[config.mk]
export PLATFORM = ihp-sg13g2
export DESIGN_NAME = alg_seq_ctrl
export DESIGN_NICKNAME = d
export VERILOG_FILES = /design/src/rtl/alg_ctrl_pkg.sv /design/src/rtl/rr_fifo.sv /design/src/rtl/alg_seq_ctrl.sv
export SDC_FILE = /design/constraint.sdc
export NUM_CORES = 1
export LEC_CHECK = 0
export BUFFER_PORTS_ARGS = -buffer_cell sg13g2_buf_2
export CAP_MARGIN = 10
export CORE_MARGIN = 35
export CORE_UTILIZATION = 40
export DETAILED_ROUTE_END_ITERATION = 8
export PLACE_DENSITY = 0.65
export SLEW_MARGIN = 20
export SYNTH_ARGS = -nofsm -noshare
export SYNTH_HDL_FRONTEND = slang
export SYNTH_SLANG_ARGS = --single-unit
[constraint.sdc]
create_clock -name i_clk -period 3.4 [get_ports i_clk]
set_input_delay 0.68 -clock i_clk [delete_from_list [all_inputs] [get_ports i_clk]]
set_output_delay 0.68 -clock i_clk [all_outputs]
set_load 0.01 [all_outputs]
[src/rtl/alg_ctrl_pkg.sv]
// Shared types for the QRS record sequencer: FSM state encoding and the RR
// result record carried through the result FIFO.
package alg_ctrl_pkg;

  localparam int CTR_WIDTH_DEF = 22;

  typedef enum logic [2:0] {
    IDLE,
    CLEAR,
    RUN,
    DRAIN,
    DONE
  } seq_state_t;

  typedef struct packed {
    logic [CTR_WIDTH_DEF-1:0] rr_period;
    logic [CTR_WIDTH_DEF-1:0] peak_num;
  } rr_entry_t;

endpackage

[src/rtl/rr_fifo.sv]
// First-word-fall-through FIFO of RR records; head is valid whenever !empty.
module rr_fifo
  import alg_ctrl_pkg::*;
#(
  parameter int DEPTH = 8
) (
  input  logic      i_clk,
  input  logic      i_rst,
  input  logic      push,
  input  rr_entry_t wdata,
  input  logic      pop,
  input  logic      flush,
  output logic      full,
  output logic      empty,
  output rr_entry_t head
);

  localparam int AW = $clog2(DEPTH);

  rr_entry_t   mem_q [DEPTH];
  logic [AW:0] wr_ptr_q, wr_ptr_d;
  logic [AW:0] rd_ptr_q, rd_ptr_d;
  logic        do_push, do_pop;

  // Extra pointer bit distinguishes full from empty when indices match.
  assign empty = (wr_ptr_q == rd_ptr_q);
  assign full  = (wr_ptr_q[AW] != rd_ptr_q[AW]) &&
                 (wr_ptr_q[AW-1:0] == rd_ptr_q[AW-1:0]);
  assign head  = mem_q[rd_ptr_q[AW-1:0]];

  always_comb begin
    do_pop   = pop && !empty;
    do_push  = push && (!full || do_pop);
    wr_ptr_d = wr_ptr_q;
    rd_ptr_d = rd_ptr_q;
    if (flush) begin
      wr_ptr_d = '0;
      rd_ptr_d = '0;
    end else begin
      if (do_push) wr_ptr_d = wr_ptr_q + (AW+1)'(1);
      if (do_pop)  rd_ptr_d = rd_ptr_q + (AW+1)'(1);
    end
  end

  always_ff @(posedge i_clk) begin
    if (i_rst) begin
      wr_ptr_q <= '0;
      rd_ptr_q <= '0;
    end else begin
      wr_ptr_q <= wr_ptr_d;
      rd_ptr_q <= rd_ptr_d;
    end
  end

  always_ff @(posedge i_clk) begin
    if (do_push && !flush) mem_q[wr_ptr_q[AW-1:0]] <= wdata;
  end

endmodule

[src/rtl/alg_seq_ctrl.sv]
// Record sequencer for the QRS core: clears the core, meters samples in,
// drains the pipeline, and turns R-peak strobes into queued RR records.
module alg_seq_ctrl
  import alg_ctrl_pkg::*;
#(
  parameter int DATA_WIDTH   = 11,
  parameter int CTR_WIDTH    = 22,
  parameter int CLR_CYCLES   = 4,
  parameter int DRAIN_CYCLES = 64,
  parameter int FIFO_DEPTH   = 8
) (
  input  logic                  i_clk,
  input  logic                  i_rst,
  input  logic                  i_start,
  input  logic                  i_abort,
  input  logic [CTR_WIDTH-1:0]  i_rec_len,
  output logic                  o_busy,
  output logic                  o_done,
  input  logic                  i_smp_valid,
  output logic                  o_smp_ready,
  input  logic [DATA_WIDTH-1:0] i_smp_data,
  output logic                  o_core_nrst,
  output logic                  o_core_ce,
  output logic                  o_core_data_valid,
  output logic [DATA_WIDTH-1:0] o_core_ecg_value,
  input  logic                  i_core_peak,
  input  logic [CTR_WIDTH-1:0]  i_core_peak_num,
  output logic                  o_rr_valid,
  input  logic                  i_rr_ready,
  output logic [CTR_WIDTH-1:0]  o_rr_period,
  output logic [CTR_WIDTH-1:0]  o_rr_peak_num,
  output logic                  o_overflow,
  output logic [CTR_WIDTH-1:0]  o_peak_cnt
);

  localparam int CLR_W = $clog2(CLR_CYCLES + 1);
  localparam int DRN_W = $clog2(DRAIN_CYCLES + 1);

  seq_state_t            state_q, state_d;
  logic [CTR_WIDTH-1:0]  rec_len_q, rec_len_d;
  logic [CTR_WIDTH-1:0]  acc_q, acc_d;
  logic [CTR_WIDTH-1:0]  acc_inc;
  logic [CTR_WIDTH-1:0]  last_peak_q, last_peak_d;
  logic [CTR_WIDTH-1:0]  peak_cnt_q, peak_cnt_d;
  logic                  have_last_q, have_last_d;
  logic [CLR_W-1:0]      clr_cnt_q, clr_cnt_d;
  logic [DRN_W-1:0]      drn_cnt_q, drn_cnt_d;
  logic                  nrst_q, nrst_d;
  logic                  ce_q, ce_d;
  logic                  busy_q, busy_d;
  logic                  done_q, done_d;
  logic                  dv_q, dv_d;
  logic                  abort_q, abort_d;
  logic                  ovf_q, ovf_d;
  logic [DATA_WIDTH-1:0] ecg_q, ecg_d;

  logic                  smp_ready, accept, peak_ok;
  logic                  fifo_push, fifo_flush, fifo_full, fifo_empty;
  rr_entry_t             push_entry, head_entry;

  assign smp_ready = (state_q == RUN) && (acc_q < rec_len_q);
  assign accept    = i_smp_valid && smp_ready;
  assign peak_ok   = i_core_peak && !i_abort && ((state_q == RUN) || (state_q == DRAIN));
  assign acc_inc   = acc_q + CTR_WIDTH'(1);

  always_comb begin
    state_d     = state_q;
    rec_len_d   = rec_len_q;
    acc_d       = acc_q;
    last_peak_d = last_peak_q;
    peak_cnt_d  = peak_cnt_q;
    have_last_d = have_last_q;
    clr_cnt_d   = clr_cnt_q;
    drn_cnt_d   = drn_cnt_q;
    nrst_d      = nrst_q;
    ovf_d       = ovf_q;
    ecg_d       = ecg_q;
    dv_d        = 1'b0;
    abort_d     = i_abort;
    fifo_flush  = 1'b0;
    fifo_push   = 1'b0;
    push_entry  = '0;

    unique case (state_q)
      IDLE: begin
        if (i_start && !i_abort) begin
          state_d     = CLEAR;
          rec_len_d   = i_rec_len;
          acc_d       = '0;
          peak_cnt_d  = '0;
          have_last_d = 1'b0;
          ovf_d       = 1'b0;
          clr_cnt_d   = '0;
          nrst_d      = 1'b0;
          fifo_flush  = 1'b1;
        end else if (abort_q) begin
          // Abort reset pulse is one cycle; release the core afterwards.
          nrst_d = 1'b1;
        end
      end
      CLEAR: begin
        if (clr_cnt_q == CLR_W'(CLR_CYCLES - 1)) begin
          nrst_d    = 1'b1;
          drn_cnt_d = '0;
          state_d   = (rec_len_q == '0) ? DRAIN : RUN;
        end else begin
          clr_cnt_d = clr_cnt_q + CLR_W'(1);
        end
      end
      RUN: begin
        if (accept) begin
          ecg_d = i_smp_data;
          dv_d  = 1'b1;
          acc_d = acc_inc;
          if (acc_inc == rec_len_q) begin
            state_d   = DRAIN;
            drn_cnt_d = '0;
          end
        end
      end
      DRAIN: begin
        if (drn_cnt_q == DRN_W'(DRAIN_CYCLES - 1)) state_d = DONE;
        else drn_cnt_d = drn_cnt_q + DRN_W'(1);
      end
      DONE: state_d = IDLE;
      default: state_d = IDLE;
    endcase

    if (peak_ok) begin
      if (peak_cnt_q != '1) peak_cnt_d = peak_cnt_q + CTR_WIDTH'(1);
      if (have_last_q) begin
        fifo_push            = 1'b1;
        push_entry.rr_period = CTR_WIDTH_DEF'(i_core_peak_num - last_peak_q);
        push_entry.peak_num  = CTR_WIDTH_DEF'(i_core_peak_num);
        // A full FIFO accepts the push only when the host pops in the same cycle.
        if (fifo_full && !i_rr_ready) ovf_d = 1'b1;
      end
      last_peak_d = i_core_peak_num;
      have_last_d = 1'b1;
    end

    if (i_abort) begin
      state_d    = IDLE;
      nrst_d     = 1'b0;
      dv_d       = 1'b0;
      fifo_flush = 1'b1;
    end

    ce_d   = (state_d == CLEAR) || (state_d == RUN) || (state_d == DRAIN);
    busy_d = ce_d;
    done_d = (state_d == DONE);
  end

  always_ff @(posedge i_clk) begin
    if (i_rst) begin
      state_q     <= IDLE;
      rec_len_q   <= '0;
      acc_q       <= '0;
      last_peak_q <= '0;
      peak_cnt_q  <= '0;
      have_last_q <= 1'b0;
      clr_cnt_q   <= '0;
      drn_cnt_q   <= '0;
      nrst_q      <= 1'b0;
      ce_q        <= 1'b0;
      busy_q      <= 1'b0;
      done_q      <= 1'b0;
      dv_q        <= 1'b0;
      abort_q     <= 1'b0;
      ovf_q       <= 1'b0;
      ecg_q       <= '0;
    end else begin
      state_q     <= state_d;
      rec_len_q   <= rec_len_d;
      acc_q       <= acc_d;
      last_peak_q <= last_peak_d;
      peak_cnt_q  <= peak_cnt_d;
      have_last_q <= have_last_d;
      clr_cnt_q   <= clr_cnt_d;
      drn_cnt_q   <= drn_cnt_d;
      nrst_q      <= nrst_d;
      ce_q        <= ce_d;
      busy_q      <= busy_d;
      done_q      <= done_d;
      dv_q        <= dv_d;
      abort_q     <= abort_d;
      ovf_q       <= ovf_d;
      ecg_q       <= ecg_d;
    end
  end

  rr_fifo #(
    .DEPTH(FIFO_DEPTH)
  ) u_rr_fifo (
    .i_clk (i_clk),
    .i_rst (i_rst),
    .push  (fifo_push),
    .wdata (push_entry),
    .pop   (i_rr_ready),
    .flush (fifo_flush),
    .full  (fifo_full),
    .empty (fifo_empty),
    .head  (head_entry)
  );

  assign o_busy            = busy_q;
  assign o_done            = done_q;
  assign o_smp_ready       = smp_ready;
  assign o_core_nrst       = nrst_q;
  assign o_core_ce         = ce_q;
  assign o_core_data_valid = dv_q;
  assign o_core_ecg_value  = ecg_q;
  assign o_rr_valid        = !fifo_empty;
  assign o_rr_period       = CTR_WIDTH'(head_entry.rr_period);
  assign o_rr_peak_num     = CTR_WIDTH'(head_entry.peak_num);
  assign o_overflow        = ovf_q;
  assign o_peak_cnt        = peak_cnt_q;

endmodule
==> results of run 1 <==
==> worst min-delay path, delay by kind of cell, from the launching register on <==
family	cells	cell delay, ns
buffers and inverters	1	0.03
and+or+nand+nor	1	0.03
DFF	1	0.18
==> per-layer routing <==
metal / wire length (um) / up-vias / track usage, %
Metal5: 0 / - / 0
Metal4: 1330 / 0 / 0
Metal3: 41500 / 208 / 12.0
Metal2: 46000 / 8412 / 16.4
Metal1: - / 9883 / -
==> sequential cells by signal, indices dropped and copies added (netlist names), named ones only <==
name / flops
u_rr_fifo.wr_ptr_q: 4
o_core_data_valid: 1
state_q: 2
last_peak_q: 22
o_busy: 1
o_done: 1
clr_cnt_q: 3
o_core_ecg_value: 11
have_last_q: 1
drn_cnt_q: 7
acc_q: 22
o_overflow: 1
o_core_nrst: 1
u_rr_fifo.rd_ptr_q: 4
o_peak_cnt: 22
abort_q: 1
u_rr_fifo.mem_q: 352
rec_len_q: 22
==> area by class of cell <==
class	instances	area, um^2	area share [%]
Clock buffer	82	3720	7.11
Clock inverter	1	5.44	0.0104
Sequential cell	481	23600	45.1
Tie cell	481	3490	6.68
Timing Repair Buffer	366	2920	5.59
Inverter	60	327	0.625
Multi-Input combinational cell	1714	18300	34.9
==> synth_stat cells, types with 14 or more instances <==
master and instances:
a21oi_1 115, xnor2_1 44, a22oi_1 29, inv_1 60
mux2_1 56, o21ai_1 437, buf_2 60, nor2_1 87
and2_1 23, a221oi_1 14, nand4_1 14, dfrbpq_1 481
nand3_1 21, nor2b_1 35, xor2_1 31, nor3_1 35
nand2_1 576, mux4_1 89, buf_1 218, nand2b_1 40
==> cells by family (layout without fill, tap and decap cells) <==
kind of cell / Yosys count / count (layout) / synth area share [%]
muxes: 145 / 145 / 9.85
AOI/OAI and AO/OA: 604 / 604 / 12.6
and+or+nand+nor: 890 / 890 / 15.9
buffers and inverters: 362 / 509 / 6.51
xor gates and xnor gates: 75 / 75 / 2.43
DFF: 481 / 481 / 52.7
other: 1 / 481 / 0.0162
==> path summary, 6_finish.rpt <==
path / slack, ns / startpoint / cells after the start / endpoint
worst max-delay path: 0.69 / flip-flop / 5 / o_rr_period[6]
worst min-delay path: 0.28 / drn_cnt_q[6] / 2 / drn_cnt_q[6]
worst max register to register: 0.90 / acc_q[2] / 11 / drn_cnt_q[1]
worst min register to register: 0.28 / drn_cnt_q[6] / 2 / drn_cnt_q[6]
==> stage by stage <==
stage,setup slack (ns),hold WS [ns],cells,cell area (um^2),utilization (%)
global route,0.501,0.291,3185,52300,47.6
detailed placement,0.590,0.271,3102,48600,44.2
CTS,0.593,0.278,3185,52300,47.6
global placement,0.646,0.269,3102,48600,44.2
finish,0.692,0.279,3185,52300,47.6
floorplan,0.982,0.254,3038,48200,-
==> report_power, final <==
group	switching [W]	total [W]	internal, W
combinational	0.000180	0.000252	0.0000717
sequential	0.0000112	0.00770	0.00769
clock	0.00174	0.00524	0.00350
==> results.yml, run 1 <==
outcome:
  status: "finished with violations"
  violations: "max-fanout violations"
placement:
  dp_hpwl_um: 69500
  place.gp.congestion: 0.515
  numPortBuffers: 146
floorplan:
  dieArea_mm2: 0.164
  tapCellCount: 0
  initial_utilization_pct: 40.7
  die_h_um: 404
  coreArea_mm2: 0.110
  ios: 147
  die_x_um: 404
  num_rows: 87
worst_hold_path:
  worstHoldPathType: "flip-flop to flip-flop"
finish:
  diodes: 0
  area_delta_synth_final_pct: 16.9
  fill_cells: 6333
  finalNetCount: 3244
  layout_commonest_cell: "nand2_1"
  final_cell_mix: "nand2_1 (576), dfrbpq_1 (481), tiehi (481)"
  drive_above_1_share_pct: 7.79
clock_tree:
  cts_made_buffers: 78
  h-tree-depth: 4
  cts_setup_buffers: 0
  ctsResizeCount: 0
  hold_buffers: 0
  clockRootBuffer: "buf_16"
  cts.clk_slew.worst_paths_ns: 0.02
  cts_tree: "done"
  clock_latency_ns: 0.34
  cts.sinks: 481
  clock_tree.buffer_depth: 3
worst_setup_path:
  slowest_stage: "buf_1"
  cp.required_ns: 2.72
  cpMostUsedCell: "buf_1"
  max_stage_delay_ns: 0.43
  critPathBufInv: 3
  crit_chain: "buf_1 > buf_1 > mux4_1 > mux2_1 > buf_2"
  critPathCaptureType: "output pin"
  start_kind: "flip-flop"
  path_delay_family: "buffers and inverters"
  worstSetupPathType: "flip-flop to output pin"
  worst_ep_arrival_time_ns: 2.03
  cp_max_fo: 8
synthesis:
  yosys.area.top_type: "dfrbpq_1"
  netlist_instances: 2558
  synth_flop_cell: "dfrbpq_1"
  avgSynthCellArea_um2: 17.5
  synthTopCellsByArea: "dfrbpq_1 (53%), nand2_1 (9.3%), o21ai_1 (8.9%)"
  mappedNetlistArea_mm2: 0.0447
  synth.distinct_cells: 39
  ys_warn_count: 1
  synth.top_cell.area_share_pct: 52.7
  ys_seq_area_share_pct: 52.7
  ys_ff_latch: 481
timing:
  slew_violations: 0
  finalSetupTns_ns: 0
  period_minus_slack_ns: 2.71
  rsz0062_at_grt: "no"
  max_freq_mhz: 369
  slew-limit-headroom_pct: 74.6
  drv_fanout: 1
  hold_violations: 0
  setup_violations: 0
  fin_crit_sh_pct: 79.6
  finalClockSkew_ns: 0.0141
  tightestPinTransition_ns: 0.637
pwr:
  powerDensity_mw_per_mm2: 252
  p_leak_nw: 3870
  ir_drop_mv: 5.98
  p_total_w: 0.0132
drt:
  routed_wl_um: 88900
  drt_iter0_drc: 751
  routedWlPerCell_um: 27.9
  via_per_inst: 5.81
  drtPass1Iterations: 5
  antenna_left: 0
  vias: 18500
  post-route-drc-count: 0
global_route:
  first_global_vias: 19300
  overflow: 0
  grt_use_total_pct: 7.00
  grt_first_pass_wirelength_um: 136000
  antenna_found_initial: 0
  grt_max_degree: 17
run:
  maxCapViolCount: 0
No activity file was read; power rests on OpenSTA's default activity.
==> run 2: changes to the inputs <==
- PLACE_DENSITY: 0.65 -> 0.67
- clock period: 3.4 -> 2.2 ns (I/O delays scaled with it)
==> results.yml, run 2 (synthesized netlist as in run 1, its figures left out) <==
worst_setup_path:
  slowest_stage: "a221oi_1"
  start_kind: "flip-flop"
  crit_chain: "buf_8 > nor2b_2 > o21ai_1 > a221oi_1 > nand3b_1 > nand4_1 > a221oi_1 > buf_8 > nor2b_1 > buf_2"
  max_stage_delay_ns: 0.21
  r2r-start: "acc_q[1]"
  cp_max_fo: 3
  critPathCaptureType: "output pin"
  cp.required_ns: 1.76
  r2r_slack_ns: 0.13
  critPathBufInv: 3
  cp-startpoint: "acc_q[1]"
  r2r-end: "drn_cnt_q[1]"
  worst_ep_arrival_time_ns: 1.68
  path_delay_family: "compound AO/OA/AOI/OAI gates"
  cp.depth: 10
  rr_worst_depth: 14
  worstSetupPathType: "flip-flop to output pin"
  cp-endpoint: "o_smp_ready"
outcome:
  violations: "max-fanout violations"
  status: "finished with violations"
clock_tree:
  cts_tree: "done"
  cts.sinks: 481
  cts.clk_slew.worst_paths_ns: 0.02
  clock_latency_ns: 0.34
  cts_made_buffers: 78
  clockRootBuffer: "buf_16"
  h-tree-depth: 4
  clock_tree.buffer_depth: 3
finish:
  fill_cells: 6243
  largest_register_ffs: 352
  final_cell_mix: "nand2_1 (575), tiehi (481), dfrbpq_1 (474)"
  fin_util_pct: 48.9
  layout_commonest_cell: "nand2_1"
  final-seq-area_mm2: 0.0236
  area_delta_synth_final_pct: 20.1
  finalNetCount: 3364
  multi_input_area_mm2: 0.0183
  drive_above_1_share_pct: 10.9
  diodes: 0
pwr:
  ir_drop_mv: 8.13
  powerDensity_mw_per_mm2: 380
  p_leak_nw: 3800
drt:
  drt_iter0_drc: 865
  routedWlPerCell_um: 27.3
  routed_wl_um: 90300
  via_per_inst: 5.72
  antenna_left: 0
  post-route-drc-count: 0
  drtPass1Iterations: 5
  vias: 18900
run:
  maxCapViolCount: 0
timing:
  hold_violations: 0
  period_minus_slack_ns: 2.12
  drv_fanout: 1
  setup_ws_ns: 0.0798
  finalClockSkew_ns: 0.0256
  fin_crit_sh_pct: 96.4
  max_freq_mhz: 472
  rsz0062_at_grt: "yes"
  setup_violations: 0
  tightestPinTransition_ns: 0.413
  slew_violations: 0
  slew-limit-headroom_pct: 83.5
placement:
  place.gp.congestion: 0.517
  post-place-ws_ns: -0.171
  numPortBuffers: 146
  dp_hpwl_um: 70800
global_route:
  metal2_usage_pct: 16.6
  grtUsagemetal4_pct: 0.0277
  grt_max_degree: 17
  grt_use_total_pct: 7.03
  first_global_vias: 19400
  busiest_layer: "Metal2"
  metal3_usage_pct: 11.9
  grt_first_pass_wirelength_um: 136000
  antenna_found_initial: 0
  overflow: 0
floorplan:
  initial_utilization_pct: 40.7
  tapCellCount: 0
  coreArea_mm2: 0.110
  ios: 147
  die_x_um: 404
  die_h_um: 404
  num_rows: 87
  dieArea_mm2: 0.164
worst_hold_path:
  worstHoldPathType: "flip-flop to flip-flop"
==> run 2: cell count changes in the layout (fill, tap and decap cells not counted), sizes merged <==
cell / previous run / this run
buf: 448 / 568
==> run 2: how the worst min path moves through the flow <==
stage / cells past startpoint / to / startpoint
floorplan: 2 / drn_cnt_q[6] / drn_cnt_q[6]
global placement: 2 / drn_cnt_q[6] / drn_cnt_q[6]
detailed placement: 2 / drn_cnt_q[6] / drn_cnt_q[6]
CTS: 3 / rec_len_q[6] / i_rec_len[6]
global route: 3 / rec_len_q[11] / i_rec_len[11]
finish: 2 / drn_cnt_q[6] / drn_cnt_q[6]
==> run 2: cell type report <==
class	count	area share (%)
Clock buffer	82	6.92
Clock inverter	1	0.0101
Inverter	60	0.608
Multi-Input combinational cell	1714	34.1
Sequential cell	481	43.9
Tie cell	481	6.50
Timing Repair Buffer	486	8.01
==> run 2: report_power, final <==
group	internal, W	switching (W)	total, W
registers	0.0119	0.0000158	0.0119
clock network	0.00541	0.00270	0.00812
logic	0.000131	0.000287	0.000418
==> run 2: per-layer routing <==
metal | wire length, um | part of all wire, %
Metal2 | 47300 | 52
Metal3 | 41400 | 46
Metal4 | 1530 | 1.7
Metal5 | 1 | 0.0011
==> run 2: what timing repair did <==
item	4_1_cts	5_1_grt
hold buffers	0	0
setup endpoints to repair	3	91
gates resized for setup	10	13
setup buffers	6	12
pin swaps	4	10
==> run 2: worst min-delay path, cell delays in order, from the launching register on <==
cell and delay [ns]:
dfrbpq_1 0.17, inv_1 0.03, nor3_1 0.03
==> run 2: through the flow <==
step                      setup TNS, ns  std cells  power (W)  hold slack, ns  instance area [um^2]
after floorplan                   -1.41       3038     0.0123           0.254                 48300
after global placement            -3.85       3202     0.0124           0.268                 49700
after detailed placement          -7.78       3204     0.0124           0.270                 49800
after CTS                       -0.0290       3293     0.0205           0.214                 53600
after global routing             -0.185       3305     0.0209           0.184                 53700
final                                 0       3305     0.0204           0.273                 53700
==> run 3: changes to the inputs <==
==> constraint.sdc (replaced) <==
create_clock -name i_clk -period 2.2 [get_ports i_clk]
set_input_delay 0.22 -clock i_clk [delete_from_list [all_inputs] [get_ports i_clk]]
set_output_delay 0.22 -clock i_clk [all_outputs]
set_load 0.01 [all_outputs]
==> results.yml, run 3 (synthesized netlist as in run 1, its figures left out) <==
outcome:
  status: "finished with violations"
  violations: "max-fanout violations"
clock_tree:
  cts_made_buffers: 78
  clock_latency_ns: 0.34
  cts_tree: "done"
  clock_tree.buffer_depth: 3
  clockRootBuffer: "buf_16"
  h-tree-depth: 4
  cts.clk_slew.worst_paths_ns: 0.03
  cts.sinks: 481
finish:
  final-seq-area_mm2: 0.0236
  final_cell_mix: "nand2_1 (571), tiehi (481), dfrbpq_1 (474)"
  finalNetCount: 3334
  diodes: 0
  postLayoutCellArea_mm2: 0.0536
  drive_above_1_share_pct: 10.7
  fill_cells: 6229
  layout_commonest_cell: "nand2_1"
  instances_no_fill: 3275
  largest_register_ffs: 352
  area_delta_synth_final_pct: 19.7
  multi_input_area_mm2: 0.0183
worst_setup_path:
  max_stage_delay_ns: 0.23
  rr_worst_depth: 12
  cp.required_ns: 2.40
  slowest_stage: "dfrbpq_1"
  path_delay_family: "simple AND/OR/NAND/NOR gates"
  cp-startpoint: "o_peak_cnt[2]"
  critPathBufInv: 1
  r2r-start: "o_peak_cnt[2]"
  cp.depth: 12
  worst_ep_arrival_time_ns: 2.29
  critPathCaptureType: "flip-flop"
  r2r-end: "o_peak_cnt[0]"
  worstSetupPathType: "flip-flop to flip-flop"
  crit_chain: "and4_2 > and3_2 > and4_1 > and3_2 > and3_2 > and3_2 > and2_2 > nand3_1 > buf_1 > nand2_2 > nand3_1 > a21oi_2"
  cp-endpoint: "o_peak_cnt[0]"
  start_kind: "flip-flop"
  r2r_slack_ns: 0.11
  cp_max_fo: 5
  cpMostUsedCell: "and3_2"
drt:
  post-route-drc-count: 0
  via_per_inst: 5.80
  wl_metal2_um: 47500
  drt_iter0_drc: 875
  routedWlPerCell_um: 27.6
  routed_wl_um: 90500
  vias: 19000
  antenna_left: 0
  drtPass1Iterations: 5
  wl_metal3_um: 41300
  dr_wl_metal4_um: 1710
floorplan:
  initial_utilization_pct: 40.7
  ios: 147
  num_rows: 87
  tapCellCount: 0
  dieArea_mm2: 0.164
  coreArea_mm2: 0.110
  die_h_um: 404
  die_x_um: 404
global_route:
  overflow: 0
  grt_first_pass_wirelength_um: 136000
  antenna_found_initial: 0
  first_global_vias: 19400
  grt_use_total_pct: 7.00
  grt_max_degree: 17
timing:
  drv_fanout: 1
  fin_crit_sh_pct: 95.1
  rsz0062_at_grt: "yes"
  tightestPinTransition_ns: 0.519
  finalClockSkew_ns: 0.0131
  setup_violations: 0
  slew-limit-headroom_pct: 79.3
  max_freq_mhz: 478
  slew_violations: 0
  period_minus_slack_ns: 2.09
  hold_violations: 0
worst_hold_path:
  worstHoldPathType: "input pin to flip-flop"
placement:
  postPlaceCellArea_mm2: 0.0494
  place.gp.congestion: 0.516
  numPortBuffers: 146
  dp_hpwl_um: 70000
  place_inst: 3161
pwr:
  powerDensity_mw_per_mm2: 382
  ir_drop_mv: 17.0
  p_leak_nw: 3820
run:
  maxCapViolCount: 0
run 3: what timing repair did:
| item | CTS | global route |
|---|---|---|
| resized for setup | 2 | 31 |
| pin swaps | 0 | 20 |
| setup buffers | 0 | 21 |
| hold buffers | 9 | 1 |
| endpoints found under the setup margin | 1 | 141 |
| hold endpoints to repair | 9 | 1 |
run 3: cell type report:
| cell class | instances | area share, % |
|---|---|---|
| Tie cell | 481 | 6.52 |
| Clock buffer | 82 | 6.94 |
| Sequential cell | 481 | 44.0 |
| Multi-Input combinational cell | 1714 | 34.2 |
| Clock inverter | 1 | 0.0102 |
| Inverter | 60 | 0.610 |
| Timing Repair Buffer | 456 | 7.67 |
run 3: worst min path at each step:
stage	to	start	cells after the start
floorplan	drn_cnt_q[6]	drn_cnt_q[6]	2
global placement	drn_cnt_q[6]	drn_cnt_q[6]	2
detailed placement	u_rr_fifo.mem_q[1][34]	u_rr_fifo.mem_q[1][34]	2
CTS	o_core_ecg_value[6]	i_smp_data[6]	3
global route	o_core_ecg_value[9]	i_smp_data[9]	3
finish	o_core_ecg_value[8]	i_smp_data[8]	3
run 3: worst register-to-register path: stages (launching register included):
cell	delay, ns
dfrbpq_1	0.23
and4_2	0.20
and3_2	0.17
and4_1	0.15
and3_2	0.17
and3_2	0.18
and3_2	0.17
and2_2	0.14
nand3_1	0.16
buf_1	0.13
nand2_2	0.06
nand3_1	0.12
a21oi_2	0.09
run 3: routing by layer:
metal,GRT usage [%],up-vias,share of wire (%)
Metal1,-,10100,-
Metal2,16.7,8656,52
Metal3,11.7,282,46
Metal4,0,3,1.9
Metal5,0,-,0.021
run 3: power by group:
part           internal (W)  switching [W]
Clock               0.00541        0.00272
Combinational      0.000136       0.000290
Sequential           0.0119      0.0000170
Total                0.0174        0.00303
run 3: stage by stage:
step | power, W | util [%] | worst slack, ns | setup TNS (ns) | hold slack (ns)
2_1_floorplan | 0.0123 | - | -0.157 | -1.41 | 0.254
3_3_place_gp | 0.0124 | 44.9 | 0.0434 | 0 | 0.265
3_5_place_dp | 0.0124 | 44.9 | 0.0111 | 0 | 0.276
4_1_cts | 0.0205 | 48.5 | 0.000553 | 0 | 0.000157
5_1_grt | 0.0209 | 48.7 | -0.0426 | -0.442 | 0.00120
6_report | 0.0205 | 48.7 | 0.108 | 0 | 0.0675
